This design was run with a modified .lib file in place of the original IHP SG13G2 PDK's. Gate delays, capacitances and power were changed (see the excerpt below), so these are not the results of the original IHP SG13G2. The PDK's .lef, .gds and wire RC files are unchanged.

[config.mk]
export PLATFORM = ihp-sg13g2
export DESIGN_NAME = ddr_ready_monitor
export DESIGN_NICKNAME = d
export VERILOG_FILES = /design/src/rtl/ddr_ready_monitor_pkg.sv /design/src/rtl/ddr_sat_counter.sv /design/src/rtl/ddr_ready_monitor.sv
export SDC_FILE = /design/constraint.sdc
export NUM_CORES = 1
export LEC_CHECK = 0
export BUFFER_PORTS_ARGS = -buffer_cell sg13g2_buf_2
export CAP_MARGIN = 0
export CORE_ASPECT_RATIO = 0.7
export CORE_MARGIN = 22
export CORE_UTILIZATION = 35
export DETAILED_ROUTE_END_ITERATION = 8
export LIB_FILES = /design/modified/sg13g2_stdcell_typ_1p20V_25C.lib
export SYNTH_ARGS = -nofsm -noshare
export SYNTH_HDL_FRONTEND = slang
export SYNTH_SLANG_ARGS = --single-unit
[constraint.sdc]
create_clock -name clk -period 2.8 [get_ports clk]
set_input_delay 0.42 -clock clk [delete_from_list [all_inputs] [get_ports clk]]
set_output_delay 0.42 -clock clk [all_outputs]
set_load 0.005 [all_outputs]
[src/rtl/ddr_ready_monitor_pkg.sv]
// Shared definitions for the DDR ready monitor: state encoding and default limits.
// ITERATION_COUNT default matches the upstream init/reset iterator's retry limit.
package ddr_ready_monitor_pkg;

  typedef enum logic [2:0] {
    ST_IDLE       = 3'd0,
    ST_WAIT_READY = 3'd1,
    ST_QUALIFY    = 3'd2,
    ST_RUN        = 3'd3,
    ST_FAIL       = 3'd4,
    ST_LOST       = 3'd5
  } ddr_mon_state_e;

  localparam logic [3:0]  DDR_ITERATION_COUNT = 4'hA;
  localparam logic [15:0] DDR_QUALIFY_CYCLES  = 16'd256;

  // States in which the time-to-ready measurement is still running
  function automatic logic is_pre_run(input ddr_mon_state_e s);
    return (s == ST_IDLE) || (s == ST_WAIT_READY) || (s == ST_QUALIFY);
  endfunction

endpackage

[src/rtl/ddr_sat_counter.sv]
// Saturating up-counter with synchronous clear (priority over enable).
module ddr_sat_counter #(
  parameter int W = 8
) (
  input  logic         clk,
  input  logic         rst,
  input  logic         en,
  input  logic         clr,
  output logic [W-1:0] count
);

  always_ff @(posedge clk or posedge rst) begin
    if (rst) begin
      count <= '0;
    end else if (clr) begin
      count <= '0;
    end else if (en && (count != '1)) begin
      count <= count + W'(1);
    end
  end

endmodule

[src/rtl/ddr_ready_monitor.sv]
// Qualifies DDR controller ready after iterator release, gates the fabric reset,
// and reports training failure / ready loss with attempt count and time-to-ready.
module ddr_ready_monitor
  import ddr_ready_monitor_pkg::*;
#(
  parameter logic [15:0] QUALIFY_CYCLES  = DDR_QUALIFY_CYCLES,
  parameter logic [3:0]  ITERATION_COUNT = DDR_ITERATION_COUNT,
  parameter int          LAT_W           = 24
) (
  input  logic             clk,
  input  logic             SYS_RESET_IN,
  input  logic             ddr_reset_n,
  input  logic             ctrlr_ready,
  input  logic [3:0]       reset_counter,
  input  logic             clear_error,
  output logic             FABRIC_RESET_N,
  output logic             ddr_ready,
  output logic             training_fail,
  output logic             ready_lost,
  output logic [3:0]       attempts,
  output logic [LAT_W-1:0] ready_latency
);

  ddr_mon_state_e state_reg, state_next;
  logic [15:0]    qcnt_reg, qcnt_next;
  logic           fabric_reset_n_reg, ddr_ready_reg, training_fail_reg, ready_lost_reg;
  logic [3:0]     attempts_reg;
  logic           clear_evt;
  logic           enter_done;

  assign clear_evt  = clear_error && ((state_reg == ST_FAIL) || (state_reg == ST_LOST));
  assign enter_done = ((state_next == ST_RUN)  && (state_reg != ST_RUN)) ||
                      ((state_next == ST_FAIL) && (state_reg != ST_FAIL));

  always_comb begin
    state_next = state_reg;
    qcnt_next  = qcnt_reg;
    case (state_reg)
      ST_IDLE: begin
        if (ddr_reset_n) state_next = ST_WAIT_READY;
      end
      ST_WAIT_READY: begin
        if (!ddr_reset_n) begin
          state_next = ST_IDLE;
        end else if (ctrlr_ready) begin
          state_next = ST_QUALIFY;
          qcnt_next  = 16'd1;
        end else if (reset_counter == ITERATION_COUNT) begin
          state_next = ST_FAIL;
        end
      end
      ST_QUALIFY: begin
        if (!ddr_reset_n) begin
          state_next = ST_IDLE;
          qcnt_next  = '0;
        end else if (!ctrlr_ready) begin
          state_next = ST_WAIT_READY;
          qcnt_next  = '0;
        end else if (qcnt_reg == QUALIFY_CYCLES) begin
          state_next = ST_RUN;
        end else begin
          qcnt_next = qcnt_reg + 16'd1;
        end
      end
      ST_RUN: begin
        if (!ctrlr_ready || !ddr_reset_n) state_next = ST_LOST;
      end
      ST_FAIL, ST_LOST: begin
        if (clear_error) begin
          state_next = ST_IDLE;
          qcnt_next  = '0;
        end
      end
      default: begin
        state_next = ST_IDLE;
        qcnt_next  = '0;
      end
    endcase
  end

  // Outputs are registered from the next state so they change on the transition edge
  always_ff @(posedge clk or posedge SYS_RESET_IN) begin
    if (SYS_RESET_IN) begin
      state_reg          <= ST_IDLE;
      qcnt_reg           <= '0;
      fabric_reset_n_reg <= 1'b0;
      ddr_ready_reg      <= 1'b0;
      training_fail_reg  <= 1'b0;
      ready_lost_reg     <= 1'b0;
      attempts_reg       <= '0;
    end else begin
      state_reg          <= state_next;
      qcnt_reg           <= qcnt_next;
      fabric_reset_n_reg <= (state_next == ST_RUN);
      ddr_ready_reg      <= (state_next == ST_RUN);
      training_fail_reg  <= (state_next == ST_FAIL);
      ready_lost_reg     <= (state_next == ST_LOST);
      if (enter_done) begin
        attempts_reg <= reset_counter;
      end else if (clear_evt) begin
        attempts_reg <= '0;
      end
    end
  end

  ddr_sat_counter #(.W(LAT_W)) u_latency (
    .clk   (clk),
    .rst   (SYS_RESET_IN),
    .en    (is_pre_run(state_reg)),
    .clr   (clear_evt),
    .count (ready_latency)
  );

  assign FABRIC_RESET_N = fabric_reset_n_reg;
  assign ddr_ready      = ddr_ready_reg;
  assign training_fail  = training_fail_reg;
  assign ready_lost     = ready_lost_reg;
  assign attempts       = attempts_reg;

endmodule

[ihp-sg13g2_excerpts/config.mk]
# Some lines of ihp-sg13g2/config.mk
# The design's config.mk overrides what is set with ?=.
export DONT_USE_CELLS += \
sg13g2_lgcp_1 \
sg13g2_sighold \
sg13g2_slgcp_1 \
sg13g2_dfrbp_2
export IO_PLACER_V ?= Metal2
export IO_PLACER_H ?= Metal3
export CORE_MARGIN ?= 17.5
export PLACE_DENSITY ?= 0.65
export MIN_ROUTING_LAYER    ?= Metal2
export MAX_ROUTING_LAYER    ?= Metal5
[ihp-sg13g2_excerpts/tech.lef]
# Some lines of ihp-sg13g2/lef/sg13g2_tech.lef
LAYER Metal2
  TYPE ROUTING ;
  DIRECTION VERTICAL ;
  PITCH 0.48 ;
  WIDTH 0.20 ;
END Metal2
LAYER Metal3
  TYPE ROUTING ;
  DIRECTION HORIZONTAL ;
  PITCH 0.42 ;
  WIDTH 0.20 ;
END Metal3
LAYER Metal4
  TYPE ROUTING ;
  DIRECTION VERTICAL ;
  PITCH 0.48 ;
  WIDTH 0.20 ;
END Metal4
LAYER Metal5
  TYPE ROUTING ;
  DIRECTION HORIZONTAL ;
  PITCH 0.42 ;
  WIDTH 0.20 ;
END Metal5
# Some lines of ihp-sg13g2/lef/sg13g2_stdcell.lef
SITE CoreSite
  CLASS CORE ;
  SIZE 0.48 BY 3.78 ;
END CoreSite
[ihp-sg13g2_excerpts/setRC.tcl]
# Some lines of ihp-sg13g2/setRC.tcl
# Resistance in kohm and capacitance in pF, per um of wire. Final timing uses extracted values instead.
set_layer_rc -layer Metal2 -resistance 2.53519E-03 -capacitance 1.69121E-04
set_layer_rc -layer Metal3 -resistance 1.54329E-03 -capacitance 1.82832E-04
set_layer_rc -layer Metal4 -resistance 6.31424E-04 -capacitance 1.66454E-04
set_layer_rc -layer Metal5 -resistance 6.84051E-04 -capacitance 8.57431E-05
set_wire_rc -signal -resistance 2.07259E-03 -capacitance 1.73072E-04
set_wire_rc -clock -resistance 2.48603E-03 -capacitance 1.44812E-04
[ihp-sg13g2_excerpts/modified/cells.lib]
/* modified .lib (not the original values) */
/* Excerpt of the modified library that the flow read. It holds, for a selection of cell families,
   the type with the most total area after synthesis. Some cells of the worst setup path after
   synthesis are included. Some of that path's arcs have their delay table, with only the index
   points near the path's slews and loads. Of an arc's conditions, only those that set its delay on
   the path are kept. The other tables are samples, cut to their first index points. Other cells,
   attributes and tables are omitted. */
/* /design/modified/sg13g2_stdcell_typ_1p20V_25C.lib (modified) */
library (sg13g2_stdcell_typ_1p20V_25C) {
  delay_model : table_lookup;
  capacitive_load_unit (1,pf);
  leakage_power_unit : "1pW";
  time_unit : "1ns";
  voltage_unit : "1V";
  input_threshold_pct_fall : 50;
  input_threshold_pct_rise : 50;
  nom_voltage : 1.2;
  output_threshold_pct_fall : 50;
  output_threshold_pct_rise : 50;
  slew_lower_threshold_pct_fall : 20;
  slew_lower_threshold_pct_rise : 20;
  slew_upper_threshold_pct_fall : 80;
  slew_upper_threshold_pct_rise : 80;
  power_lut_template (POWER_7x7ds1) {
    variable_1 : input_transition_time;
    variable_2 : total_output_net_capacitance;
  }
  lu_table_template (TIMING_DELAY_7x7ds1) {
    variable_1 : input_net_transition;
    variable_2 : total_output_net_capacitance;
  }
  power_lut_template (passive_POWER_7x1ds1) {
    variable_1 : input_transition_time;
  }
  cell (sg13g2_a21oi_1) {
    area : 9.072;
    cell_leakage_power : 46.9356;
    pin (Y) {
      direction : "output";
      function : "!((A1*A2)+B1)";
      max_capacitance : 0.3;
      timing () {
        related_pin : "A1";
        timing_sense : negative_unate;
        timing_type : combinational;
        cell_rise (TIMING_DELAY_7x7ds1) {
          index_1 ("0.0186, 0.0966");
          index_2 ("0.001, 0.0234, 0.039");
          values ( \
            "0.0394046, 0.150111, 0.225738", \
            "0.0610242, 0.177376, 0.25336" \
          );
        }
      }
    }
    pin (A1) {
      direction : "input";
      capacitance : 0.00286322;
      rise_capacitance : 0.00283662;
      fall_capacitance : 0.00288982;
    }
    pin (A2) {
      direction : "input";
      capacitance : 0.00289702;
      rise_capacitance : 0.00294103;
      fall_capacitance : 0.002853;
    }
    pin (B1) {
      direction : "input";
      capacitance : 0.00273438;
      rise_capacitance : 0.00280136;
      fall_capacitance : 0.0026674;
    }
  }
  cell (sg13g2_and2_1) {
    area : 9.072;
    cell_leakage_power : 122.473;
    pin (X) {
      direction : "output";
      function : "(A*B)";
      max_capacitance : 0.3;
    }
    pin (A) {
      direction : "input";
      capacitance : 0.00241543;
      rise_capacitance : 0.00241715;
      fall_capacitance : 0.0024137;
    }
    pin (B) {
      direction : "input";
      capacitance : 0.00240931;
      rise_capacitance : 0.00246002;
      fall_capacitance : 0.0023586;
    }
  }
  cell (sg13g2_and3_2) {
    area : 12.7008;
    pin (X) {
      direction : "output";
      function : "(A*B*C)";
      max_capacitance : 0.6;
      timing () {
        related_pin : "A";
        timing_sense : positive_unate;
        timing_type : combinational;
        cell_rise (TIMING_DELAY_7x7ds1) {
          index_1 ("0.0966, 0.174");
          index_2 ("0.001, 0.0468");
          values ( \
            "0.10268, 0.165153", \
            "0.121904, 0.185471" \
          );
        }
      }
    }
    pin (A) {
      direction : "input";
      capacitance : 0.00242674;
      rise_capacitance : 0.00242319;
      fall_capacitance : 0.00243028;
    }
    pin (B) {
      direction : "input";
      capacitance : 0.00239776;
      rise_capacitance : 0.00244229;
      fall_capacitance : 0.00235324;
    }
    pin (C) {
      direction : "input";
      capacitance : 0.00240145;
      rise_capacitance : 0.00245666;
      fall_capacitance : 0.00234623;
    }
  }
  cell (sg13g2_buf_1) {
    area : 7.2576;
    cell_leakage_power : 91.5631;
    pin (X) {
      direction : "output";
      function : "A";
      max_capacitance : 0.3;
      timing () {
        related_pin : "A";
        timing_sense : positive_unate;
        timing_type : combinational;
        cell_rise (TIMING_DELAY_7x7ds1) {
          index_1 ("0.0186, 0.0966, 0.174");
          index_2 ("0.001, 0.0234");
          values ( \
            "0.0397607, 0.092252", \
            "0.0663794, 0.119382", \
            "0.0830304, 0.136623" \
          );
        }
      }
    }
    pin (A) {
      direction : "input";
      capacitance : 0.00226339;
      rise_capacitance : 0.00229273;
      fall_capacitance : 0.00223405;
    }
  }
  cell (sg13g2_dfrbpq_1) {
    area : 48.9888;
    cell_leakage_power : 321.625;
    pin (Q) {
      direction : "output";
      function : "IQ";
      max_capacitance : 0.3;
      timing () {
        related_pin : "CLK";
        timing_sense : non_unate;
        timing_type : rising_edge;
        cell_rise (TIMING_DELAY_7x7ds1) {
          index_1 ("0.0186, 0.0966");
          index_2 ("0.001, 0.0234");
          values ( \
            "0.118797, 0.168383", \
            "0.147351, 0.197374" \
          );
        }
      }
    }
    pin (CLK) {
      direction : "input";
      capacitance : 0.00191108;
      rise_capacitance : 0.00204885;
      fall_capacitance : 0.00175034;
      internal_power () {
        rise_power (passive_POWER_7x1ds1) {
          index_1 ("0.0186, 0.0966");
          values ( \
            "0.0124829, 0.0120464" \
          );
        }
      }
    }
    pin (D) {
      direction : "input";
      capacitance : 0.000979538;
      rise_capacitance : 0.000972576;
      fall_capacitance : 0.000986507;
    }
    pin (RESET_B) {
      direction : "input";
      capacitance : 0.0035098;
      rise_capacitance : 0.00351665;
      fall_capacitance : 0.00350408;
    }
    ff (IQ,IQN) {
      clear : "RESET_B'";
      clocked_on : "CLK";
      next_state : "D";
    }
  }
  cell (sg13g2_inv_1) {
    area : 5.4432;
    cell_leakage_power : 38.432;
    pin (Y) {
      direction : "output";
      function : "!(A)";
      max_capacitance : 0.3;
      timing () {
        related_pin : "A";
        timing_sense : negative_unate;
        timing_type : combinational;
        cell_rise (TIMING_DELAY_7x7ds1) {
          index_1 ("0.0186, 0.0966, 0.174");
          index_2 ("0.001, 0.0234");
          values ( \
            "0.0158348, 0.0653706", \
            "0.0306717, 0.0980818", \
            "0.0380837, 0.123993" \
          );
        }
      }
    }
    pin (A) {
      direction : "input";
      capacitance : 0.00217926;
      rise_capacitance : 0.00221859;
      fall_capacitance : 0.00213994;
    }
  }
  cell (sg13g2_mux2_1) {
    area : 18.144;
    cell_leakage_power : 155.194;
    pin (X) {
      direction : "output";
      function : "(!S*A0)+(S*A1)";
      max_capacitance : 0.3;
      timing () {
        related_pin : "S";
        timing_sense : negative_unate;
        timing_type : combinational;
        when : "(A0 * !A1)";
        cell_rise (TIMING_DELAY_7x7ds1) {
          index_1 ("0.0186, 0.0966, 0.174");
          index_2 ("0.001, 0.0234, 0.039");
          values ( \
            "0.117873, 0.1885, 0.233057", \
            "0.15184, 0.222573, 0.267144", \
            "0.172964, 0.243671, 0.288161" \
          );
        }
      }
    }
    pin (A0) {
      direction : "input";
      capacitance : 0.00294738;
      rise_capacitance : 0.00299239;
      fall_capacitance : 0.00290236;
    }
    pin (A1) {
      direction : "input";
      capacitance : 0.00305769;
      rise_capacitance : 0.00310251;
      fall_capacitance : 0.00301286;
    }
    pin (S) {
      direction : "input";
      capacitance : 0.00535333;
      rise_capacitance : 0.00540239;
      fall_capacitance : 0.00530427;
    }
  }
  cell (sg13g2_nand2_1) {
    area : 7.2576;
    pin (Y) {
      direction : "output";
      function : "!(A*B)";
      max_capacitance : 0.3;
      timing () {
        related_pin : "B";
        timing_sense : negative_unate;
        timing_type : combinational;
        cell_fall (TIMING_DELAY_7x7ds1) {
          index_1 ("0.0186, 0.0966");
          index_2 ("0.001, 0.0234, 0.039");
          values ( \
            "0.0301524, 0.110231, 0.164999", \
            "0.0513372, 0.141952, 0.197394" \
          );
        }
      }
    }
    pin (A) {
      direction : "input";
      capacitance : 0.00256848;
      rise_capacitance : 0.0026056;
      fall_capacitance : 0.00253136;
    }
    pin (B) {
      direction : "input";
      capacitance : 0.00265053;
      rise_capacitance : 0.00275547;
      fall_capacitance : 0.00254558;
    }
  }
  cell (sg13g2_nand4_1) {
    area : 10.8864;
    cell_leakage_power : 41.2073;
    pin (Y) {
      direction : "output";
      function : "!(A*B*C*D)";
      max_capacitance : 0.3;
    }
    pin (A) {
      direction : "input";
      capacitance : 0.00255522;
      rise_capacitance : 0.0025832;
      fall_capacitance : 0.00252723;
    }
    pin (B) {
      direction : "input";
      capacitance : 0.0026792;
      rise_capacitance : 0.00276521;
      fall_capacitance : 0.00259318;
    }
    pin (C) {
      direction : "input";
      capacitance : 0.00269587;
      rise_capacitance : 0.00279319;
      fall_capacitance : 0.00259855;
    }
    pin (D) {
      direction : "input";
      capacitance : 0.00266941;
      rise_capacitance : 0.00277793;
      fall_capacitance : 0.0025609;
    }
  }
  cell (sg13g2_nor2_1) {
    area : 7.2576;
    cell_leakage_power : 33.1694;
    pin (Y) {
      direction : "output";
      function : "!(A+B)";
      max_capacitance : 0.3;
      timing () {
        related_pin : "B";
        timing_sense : negative_unate;
        timing_type : combinational;
        cell_fall (TIMING_DELAY_7x7ds1) {
          index_1 ("0.0186, 0.0966, 0.174");
          index_2 ("0.001, 0.0234, 0.039");
          values ( \
            "0.0239132, 0.0803773, 0.11795", \
            "0.0470842, 0.130561, 0.171338", \
            "0.0594525, 0.168031, 0.216025" \
          );
        }
      }
      internal_power () {
        related_pin : "B";
        rise_power (POWER_7x7ds1) {
          index_1 ("0.0186, 0.0966, 0.174");
          index_2 ("0.001, 0.0234");
          values ( \
            "0.00418671, 0.00496979", \
            "0.00403036, 0.00449504", \
            "0.00431917, 0.00445359" \
          );
        }
      }
    }
    pin (A) {
      direction : "input";
      capacitance : 0.00234132;
      rise_capacitance : 0.00231938;
      fall_capacitance : 0.00236327;
    }
    pin (B) {
      direction : "input";
      capacitance : 0.00224768;
      rise_capacitance : 0.00230443;
      fall_capacitance : 0.00219091;
    }
  }
  cell (sg13g2_o21ai_1) {
    area : 9.072;
    cell_leakage_power : 101.312;
    pin (Y) {
      direction : "output";
      function : "!((A1+A2)*B1)";
      max_capacitance : 0.3;
      timing () {
        related_pin : "A1";
        timing_sense : negative_unate;
        timing_type : combinational;
        cell_rise (TIMING_DELAY_7x7ds1) {
          index_1 ("0.0186, 0.0966, 0.174");
          index_2 ("0.001, 0.0234, 0.039");
          values ( \
            "0.0528048, 0.176665, 0.261477", \
            "0.0753252, 0.202265, 0.287301", \
            "0.0899684, 0.224174, 0.309521" \
          );
        }
      }
      internal_power () {
        related_pin : "B1";
        rise_power (POWER_7x7ds1) {
          index_1 ("0.0186, 0.0966, 0.174");
          index_2 ("0.001, 0.0234");
          values ( \
            "0.00288265, 0.00375682", \
            "0.0026216, 0.00335506", \
            "0.00287399, 0.00310884" \
          );
        }
      }
    }
    pin (A1) {
      direction : "input";
      capacitance : 0.00300068;
      rise_capacitance : 0.00308312;
      fall_capacitance : 0.00291824;
    }
    pin (A2) {
      direction : "input";
      capacitance : 0.00297313;
      rise_capacitance : 0.00313951;
      fall_capacitance : 0.00280676;
    }
    pin (B1) {
      direction : "input";
      capacitance : 0.00285657;
      rise_capacitance : 0.00293666;
      fall_capacitance : 0.00277648;
    }
  }
  cell (sg13g2_or3_1) {
    area : 12.7008;
    cell_leakage_power : 68.2769;
    pin (X) {
      direction : "output";
      function : "(A+B+C)";
      max_capacitance : 0.3;
      timing () {
        related_pin : "A";
        timing_sense : positive_unate;
        timing_type : combinational;
        cell_rise (TIMING_DELAY_7x7ds1) {
          index_1 ("0.0186, 0.0966, 0.174");
          index_2 ("0.001, 0.0234, 0.039");
          values ( \
            "0.0548729, 0.112367, 0.149521", \
            "0.0896257, 0.147455, 0.184575", \
            "0.113253, 0.172011, 0.209098" \
          );
        }
      }
    }
    pin (A) {
      direction : "input";
      capacitance : 0.00243858;
      rise_capacitance : 0.00244852;
      fall_capacitance : 0.00242864;
    }
    pin (B) {
      direction : "input";
      capacitance : 0.00237597;
      rise_capacitance : 0.00241052;
      fall_capacitance : 0.00234143;
    }
    pin (C) {
      direction : "input";
      capacitance : 0.0022589;
      rise_capacitance : 0.00234943;
      fall_capacitance : 0.00216837;
    }
  }
  cell (sg13g2_xnor2_1) {
    area : 14.5152;
    cell_leakage_power : 95.4358;
    pin (Y) {
      direction : "output";
      function : "!(A^B)";
      max_capacitance : 0.3;
      timing () {
        related_pin : "A";
        timing_sense : non_unate;
        timing_type : combinational;
        cell_rise (TIMING_DELAY_7x7ds1) {
          index_1 ("0.0186, 0.0966, 0.174");
          index_2 ("0.001, 0.0234, 0.039");
          values ( \
            "0.0609236, 0.208785, 0.309509", \
            "0.0917703, 0.244813, 0.345944", \
            "0.110933, 0.275931, 0.377936" \
          );
        }
      }
    }
    pin (A) {
      direction : "input";
      capacitance : 0.00584666;
      rise_capacitance : 0.00588118;
      fall_capacitance : 0.00581214;
    }
    pin (B) {
      direction : "input";
      capacitance : 0.00529184;
      rise_capacitance : 0.00531399;
      fall_capacitance : 0.00526969;
    }
  }
}
The following results are with the modified .lib, not the original.
# Yosys cells after proc, flatten, opt, wreduce, memory -nomap -nowiden
# Cells that the tools add are included.
# Widths: inputs -> output; s select.
# classes
add_sub_neg	2
eq_ne	17
n_mux	21
bitwise_logic	1
n_reduce_logical	17
# ops
op	count
$mux 16	6
$pmux 16 s4	1
$mux 24	2
$mux 3	9
$add 24x1->24 const B	1
$ne 24x24->1 const B	1
$add 16x1->16 const B	1
$eq 16x9->1 const B	1
$pmux 3 s5	1
$eq 3x3->1 const B	4
$eq 3x2->1 const B	3
$mux 4	2
$ne 2x2->1 const B	3
$logic_or 1x1->1	5
$reduce_and 5->1	1
$eq 4x4->1 const B	1
$logic_and 1x1->1	4
$ne 4x4->1 const B	1
$reduce_bool 2->1	2
$reduce_or 2->1	2
$eq 3x1->1 const B	1
$logic_not 3->1	1
$ne 3x2->1 const B	1
$ne 3x3->1 const B	1
other kinds (2)	3
# word_totals
regBits	50
in_bits	9
word_cells	65

# Depth between registers and ports, before layout
# logic_depth
word_depth	9
mapped_depth	7
depth_no_buf	5

# Hierarchy
# Synthesis repeated with hierarchy kept, for this count alone.
# hier_totals
hier_cells	320
area_unflattened_um2	5074.6
# modules_own_cells
mod	n_inst	cells_each	area_each_um2
ddr_ready_monitor	1	185	2764.8
ddr_sat_counter	1	135	2309.7

# Worst setup path before layout
# OpenSTA, ideal clock, no wires.
# synth_timing
kind	input to register
startpoint	input ctrlr_ready
endpoint	register attempts_reg[1] (netlist: attempts[1])
setup_time_ns	0.090
arrival_time_ns	0.979
t_required_ns	2.710
path_slack_ns	1.731
path_stages	5
n_path_buf	0
cell_sequence	nand2_1 -> nor3_2 -> and3_2 -> nor2_1 -> mux2_1
# synth_via
elab_chain_len	8
word_cells_on_any_way	15
# synth_rtl
item	line_no	rtl
from (decl)	ddr_ready_monitor.sv:13	input logic ctrlr_ready,
$logic_not 1->1	ddr_ready_monitor.sv:66	if (!ctrlr_ready || !ddr_reset_n) state_next = ST_LOST;
$logic_or 1x1->1	ddr_ready_monitor.sv:66	
$mux 3	ddr_ready_monitor.sv:66	
$pmux 3 s5 (*)	ddr_ready_monitor.sv:38	case (state_reg)
$eq 3x2->1 or $eq 3x3->1 (tied branches)	ddr_ready_monitor.sv:32, ddr_ready_monitor.sv:33	
$logic_and 1x1->1, on equally long branches	ddr_ready_monitor.sv:32, ddr_ready_monitor.sv:33	
$logic_or 1x1->1 (*)	ddr_ready_monitor.sv:32	assign enter_done = ((state_next == ST_RUN) && (state_reg != ST_RUN)) ||
$mux 4 or $reduce_bool 2->1 (tied branches)	n/a	
to (signal assigned)	ddr_ready_monitor.sv:99	attempts_reg <= reset_counter;
to (decl)	ddr_ready_monitor.sv:27	logic [3:0] attempts_reg;
# Mark *: on every way between the ends. The rest lies on a longest branch, timed or not.
# A chain may end at the register's enable or synchronous reset.

# Worst setup path in the final report
# layout_timing
startpoint	input ctrlr_ready
endpoint	register qcnt_reg[11]
# layout_via
elab_chain_len	3
word_cells_on_any_way	6
# layout_rtl
item	line_no	rtl
$mux 16	ddr_ready_monitor.sv:56	end else if (!ctrlr_ready) begin
$mux 16	ddr_ready_monitor.sv:53	if (!ddr_reset_n) begin
$pmux 16 s4	ddr_ready_monitor.sv:38	
to (signal assigned)	ddr_ready_monitor.sv:93	qcnt_reg <= qcnt_next;
to (decl)	ddr_ready_monitor.sv:25	logic [15:0] qcnt_reg, qcnt_next;
# Several ways; a longest one is shown, not always the timed one.

# Cells and area after synthesis, for the excerpt's cell types
# synth_cells_by_type
lib_cell	count	total_area_um2
dfrbpq_1	50	2449.4
nor2_1	36	261.3
o21ai_1	26	235.9
xnor2_1	14	203.2
a21oi_1	20	181.4
mux2_1	9	163.3
nand4_1	15	163.3
nand2_1	21	152.4
inv_1	25	136.1
and2_1	10	90.7
or3_1	5	63.5
buf_1	7	50.8
and3_2	1	12.7
types not in the excerpt (23)	86	1019.4
all cells	325	5183.4

# Slew, load and delay along the worst setup path after synthesis
# OpenSTA, ideal clock, no wires.
# synth_launch
kind	input to register
input_arrival_ns	0.4200
# synth_path_arcs
lib_cell	arc	edges	in_slew_ns	fanout	output_load_pF	cell_delay_ns	t_out_ns
nand2_1	B to Y	rise to fall	0.0000	6	0.0148	0.0727	0.4927
nor3_2	C to Y	fall to rise	0.0787	7	0.0189	0.1604	0.6531
and3_2	A to X	rise to rise	0.1728	5	0.0122	0.1372	0.7903
nor2_1	B to Y	rise to fall	0.0387	2	0.0106	0.0571	0.8474
mux2_1	S to X	fall to rise	0.0506	1	0.0010	0.1317	0.9791
# synth_path_end
arrival_time_ns	0.9791
t_required_ns	2.7105
path_slack_ns	1.7314

The following results are with the modified .lib, not the original.
==> run metrics <==
status complete, no violations; Die ar. 27600 µm²; pins over their fanout limit 0; routed wl Metal4 129 µm; CTS Buf Count 9; Routed WL roughly 10 mm; layout cell share with drive strength beyond 1 15.7%; vias per cell 6.33; Syn. warnings 1; Yosys top cell by area dfrbpq_1; R2R depth 5; Worst EP required 2.84 ns; diode count 0; CORE AREA between 10000 and 15000 µm²; total congestion overflow 0; Top-Level Pins 41; FF+latch count, synth 50; Worst VDD drop approximately 4100 µV; GRT Total Usage 4.97%; setup TNS 0 ns; Die Ht 146 µm; worst hold-check path type flop to flop; Storage cell area 2450 µm²; Setup Skew 0.00410 ns; Clock Latency Late Sink approximately 0.14 ns; synthesized instance count 325; element type at the critical path end flop; critical path class input port to flop; Horiz. Die Dim between 150 and 200 µm; via count approximately 2500; top cell type's share of synthesized area a little under half; Area growth syn-to-layout 12.0%; initial antenna violation count 0; Tmin final between 1 and 1.5 ns; vias in the first global route 2541; count of pins over their slew limit 0; WHS Path Cells 2; Rel. slew slack between 80% and 90%; final layout net count 394; PostCTS Resize Cnt 0; RSZ-0062 raised after global routing false; Remaining DRCs 0; crit path max fanout 7; global placement routability congestion 0.517; DRT Pass-1 Iters 4; MaxCap Viol Count 0; IO Port Bufs 40; Slew @ Worst Pin 0.371 ns; Final Util 40.8%; DR WL Metal3 between 5 and 6 mm; Rows 26; Seq/Total Area, Yosys 47.3%; CTS max path bufs 2; postcts setup bufs 0; CTS Hold Bufs 0; Metal2 wire length 4.91 mm; max reg flops 24; # H-tree levels 3; Cell Pwr Density 452 nW/µm²; first-pass GRT wire length 15.8 mm; drt wl/cell 26.3 µm; 1st-iter DRT viols 98; CP arrival 1.33 ns; antenna-violating nets left 0; post-synth cell types 36; Tcrit/Tclk final 46.2%; worst path cell trace buf_2, nand2_1, nor3_1, nor2_1, a21oi_2, buf_1, buf_1, a22oi_1; Filler cells 891; pin count of the biggest net entering global routing 9; Fmax 0.773 GHz; Hold Fails Final Rpt 0; Worst Setup Start Kind input port; synthesized cell area between 5000 and 6000 µm²; CTS clk-pin slew, worst paths 0.02 ns; TAP cells 0; initial core utilization 36.4%; P_leak 314 nW; slowest CP cell nor3_1; CTS sink cnt 50; Syn Nets 334; Crit path largest cell delay approximately 0.16 ns; setup violators final 0; syn avg cell area 15.9 µm²; top cells by area, synth dfrbpq_1, nor2_1, o21ai_1; Crit path top cell by count buf_1; CTS tree done; final hold slack 0.236 ns; Multi-input gate area 2450 µm²; Post-DP HPWL 8.00 mm; Root Buffer buf_8
[cells by family after synthesis]
group / share of synthesized area (%)
simple gates: 27.9
compound gates: 12.0
mux: 3.15
flops: 47.3
buf+inv: 5.43
xor+xnor: 4.20
[worst max-delay path: cells and delay by family]
kind / cells / cell delay (ns)
buf+inv: 3 / 0.34
simple gates: 3 / 0.40
compound gates: 2 / 0.16
[per-stage QoR]
step | worst slack, ns | power [mW] | instances | area [µm²]
after floorplan | 1.73 | 1.75 | 325 | 5180
after global placement | 1.46 | 1.99 | 374 | 5560
after detailed placement | 1.41 | 2.01 | 374 | 5560
after CTS | 1.52 | 2.65 | 389 | 5810
after global routing | 1.40 | 2.72 | 389 | 5810
final | 1.51 | 2.62 | 389 | 5810
[area by class of cell]
class,instances,area share [%]
clock inverters,6,0.563
flip-flops and latches,50,42.2
inverters,25,2.34
repair buffers,62,9.00
multi-input cells,237,42.3
clock buffers,9,3.66
[report_power, final]
part / internal [mW] / switching [mW]
clock network: 0.469 / 0.164
logic: 0.344 / 0.179
registers: 1.35 / 0.116
total: 2.16 / 0.459
[placed cells by master (no fill, tap or decap)]
master,instances
and3_1,1
nand4_1,15
or3_2,1
a21o_1,6
a221oi_1,2
or4_1,2
nand2b_2,1
nor4_2,3
o21ai_1,26
nor2_1,36
nor4_1,12
dfrbpq_1,50
nand3b_1,1
nor2_2,1
nor2b_1,9
a21oi_1,20
and2_1,10
mux2_1,9
a21oi_2,1
nand2_1,21
buf_8,9
buf_2,40
a22oi_1,8
or2_1,2
and4_1,4
or3_1,5
buf_1,22
xnor2_1,14
nor3_2,4
and3_2,1
inv_1,31
xor2_1,1
nor3_1,5
nand3_1,10
nand2b_1,6
[Yosys cell counts (all sizes together)]
| cell type | instances |
|---|---|
| xnor2 | 14 |
| nor2b | 9 |
| o21ai | 26 |
| a21oi | 21 |
| and3 | 2 |
| a22oi | 8 |
| nor3 | 9 |
| or3 | 6 |
| nand2 | 21 |
| a21o | 6 |
| xor2 | 1 |
| nand2b | 7 |
| buf | 13 |
| or4 | 2 |
| nand4 | 15 |
| dfrbpq | 50 |
| nand3b | 1 |
| or2 | 2 |
| and4 | 4 |
| and2 | 10 |
| nor4 | 15 |
| mux2 | 9 |
| inv | 25 |
| a221oi | 2 |
| nand3 | 10 |
| nor2 | 37 |
[metal layers]
layer | GRT usage [%] | part of all wire, % | up-vias
Metal1 | - | - | 1301
Metal2 | 11.2 | 48 | 1131
Metal3 | 8.89 | 51 | 29
Metal4 | 0.0486 | 1.3 | 0
Metal5 | 0 | 0 | -
[worst paths after layout]
check,slack [ns],endpoint,startpoint
hold reg to reg,0.24,qcnt_reg[14]$_DFFE_PP0P_,qcnt_reg[14]$_DFFE_PP0P_
max in group asynchronous,1.86,ready_lost$_DFF_PP0_,SYS_RESET_IN
setup / recovery,1.51,qcnt_reg[11]$_DFFE_PP0P_,ctrlr_ready
hold / removal,0.24,qcnt_reg[14]$_DFFE_PP0P_,qcnt_reg[14]$_DFFE_PP0P_
setup reg to reg,1.52,u_latency.count[7]$_DFFE_PP0P_,u_latency.count[16]$_DFFE_PP0P_
min in group asynchronous,0.48,attempts[0]$_DFFE_PP0P_,SYS_RESET_IN
No activity file was read; power rests on OpenSTA's default activity.
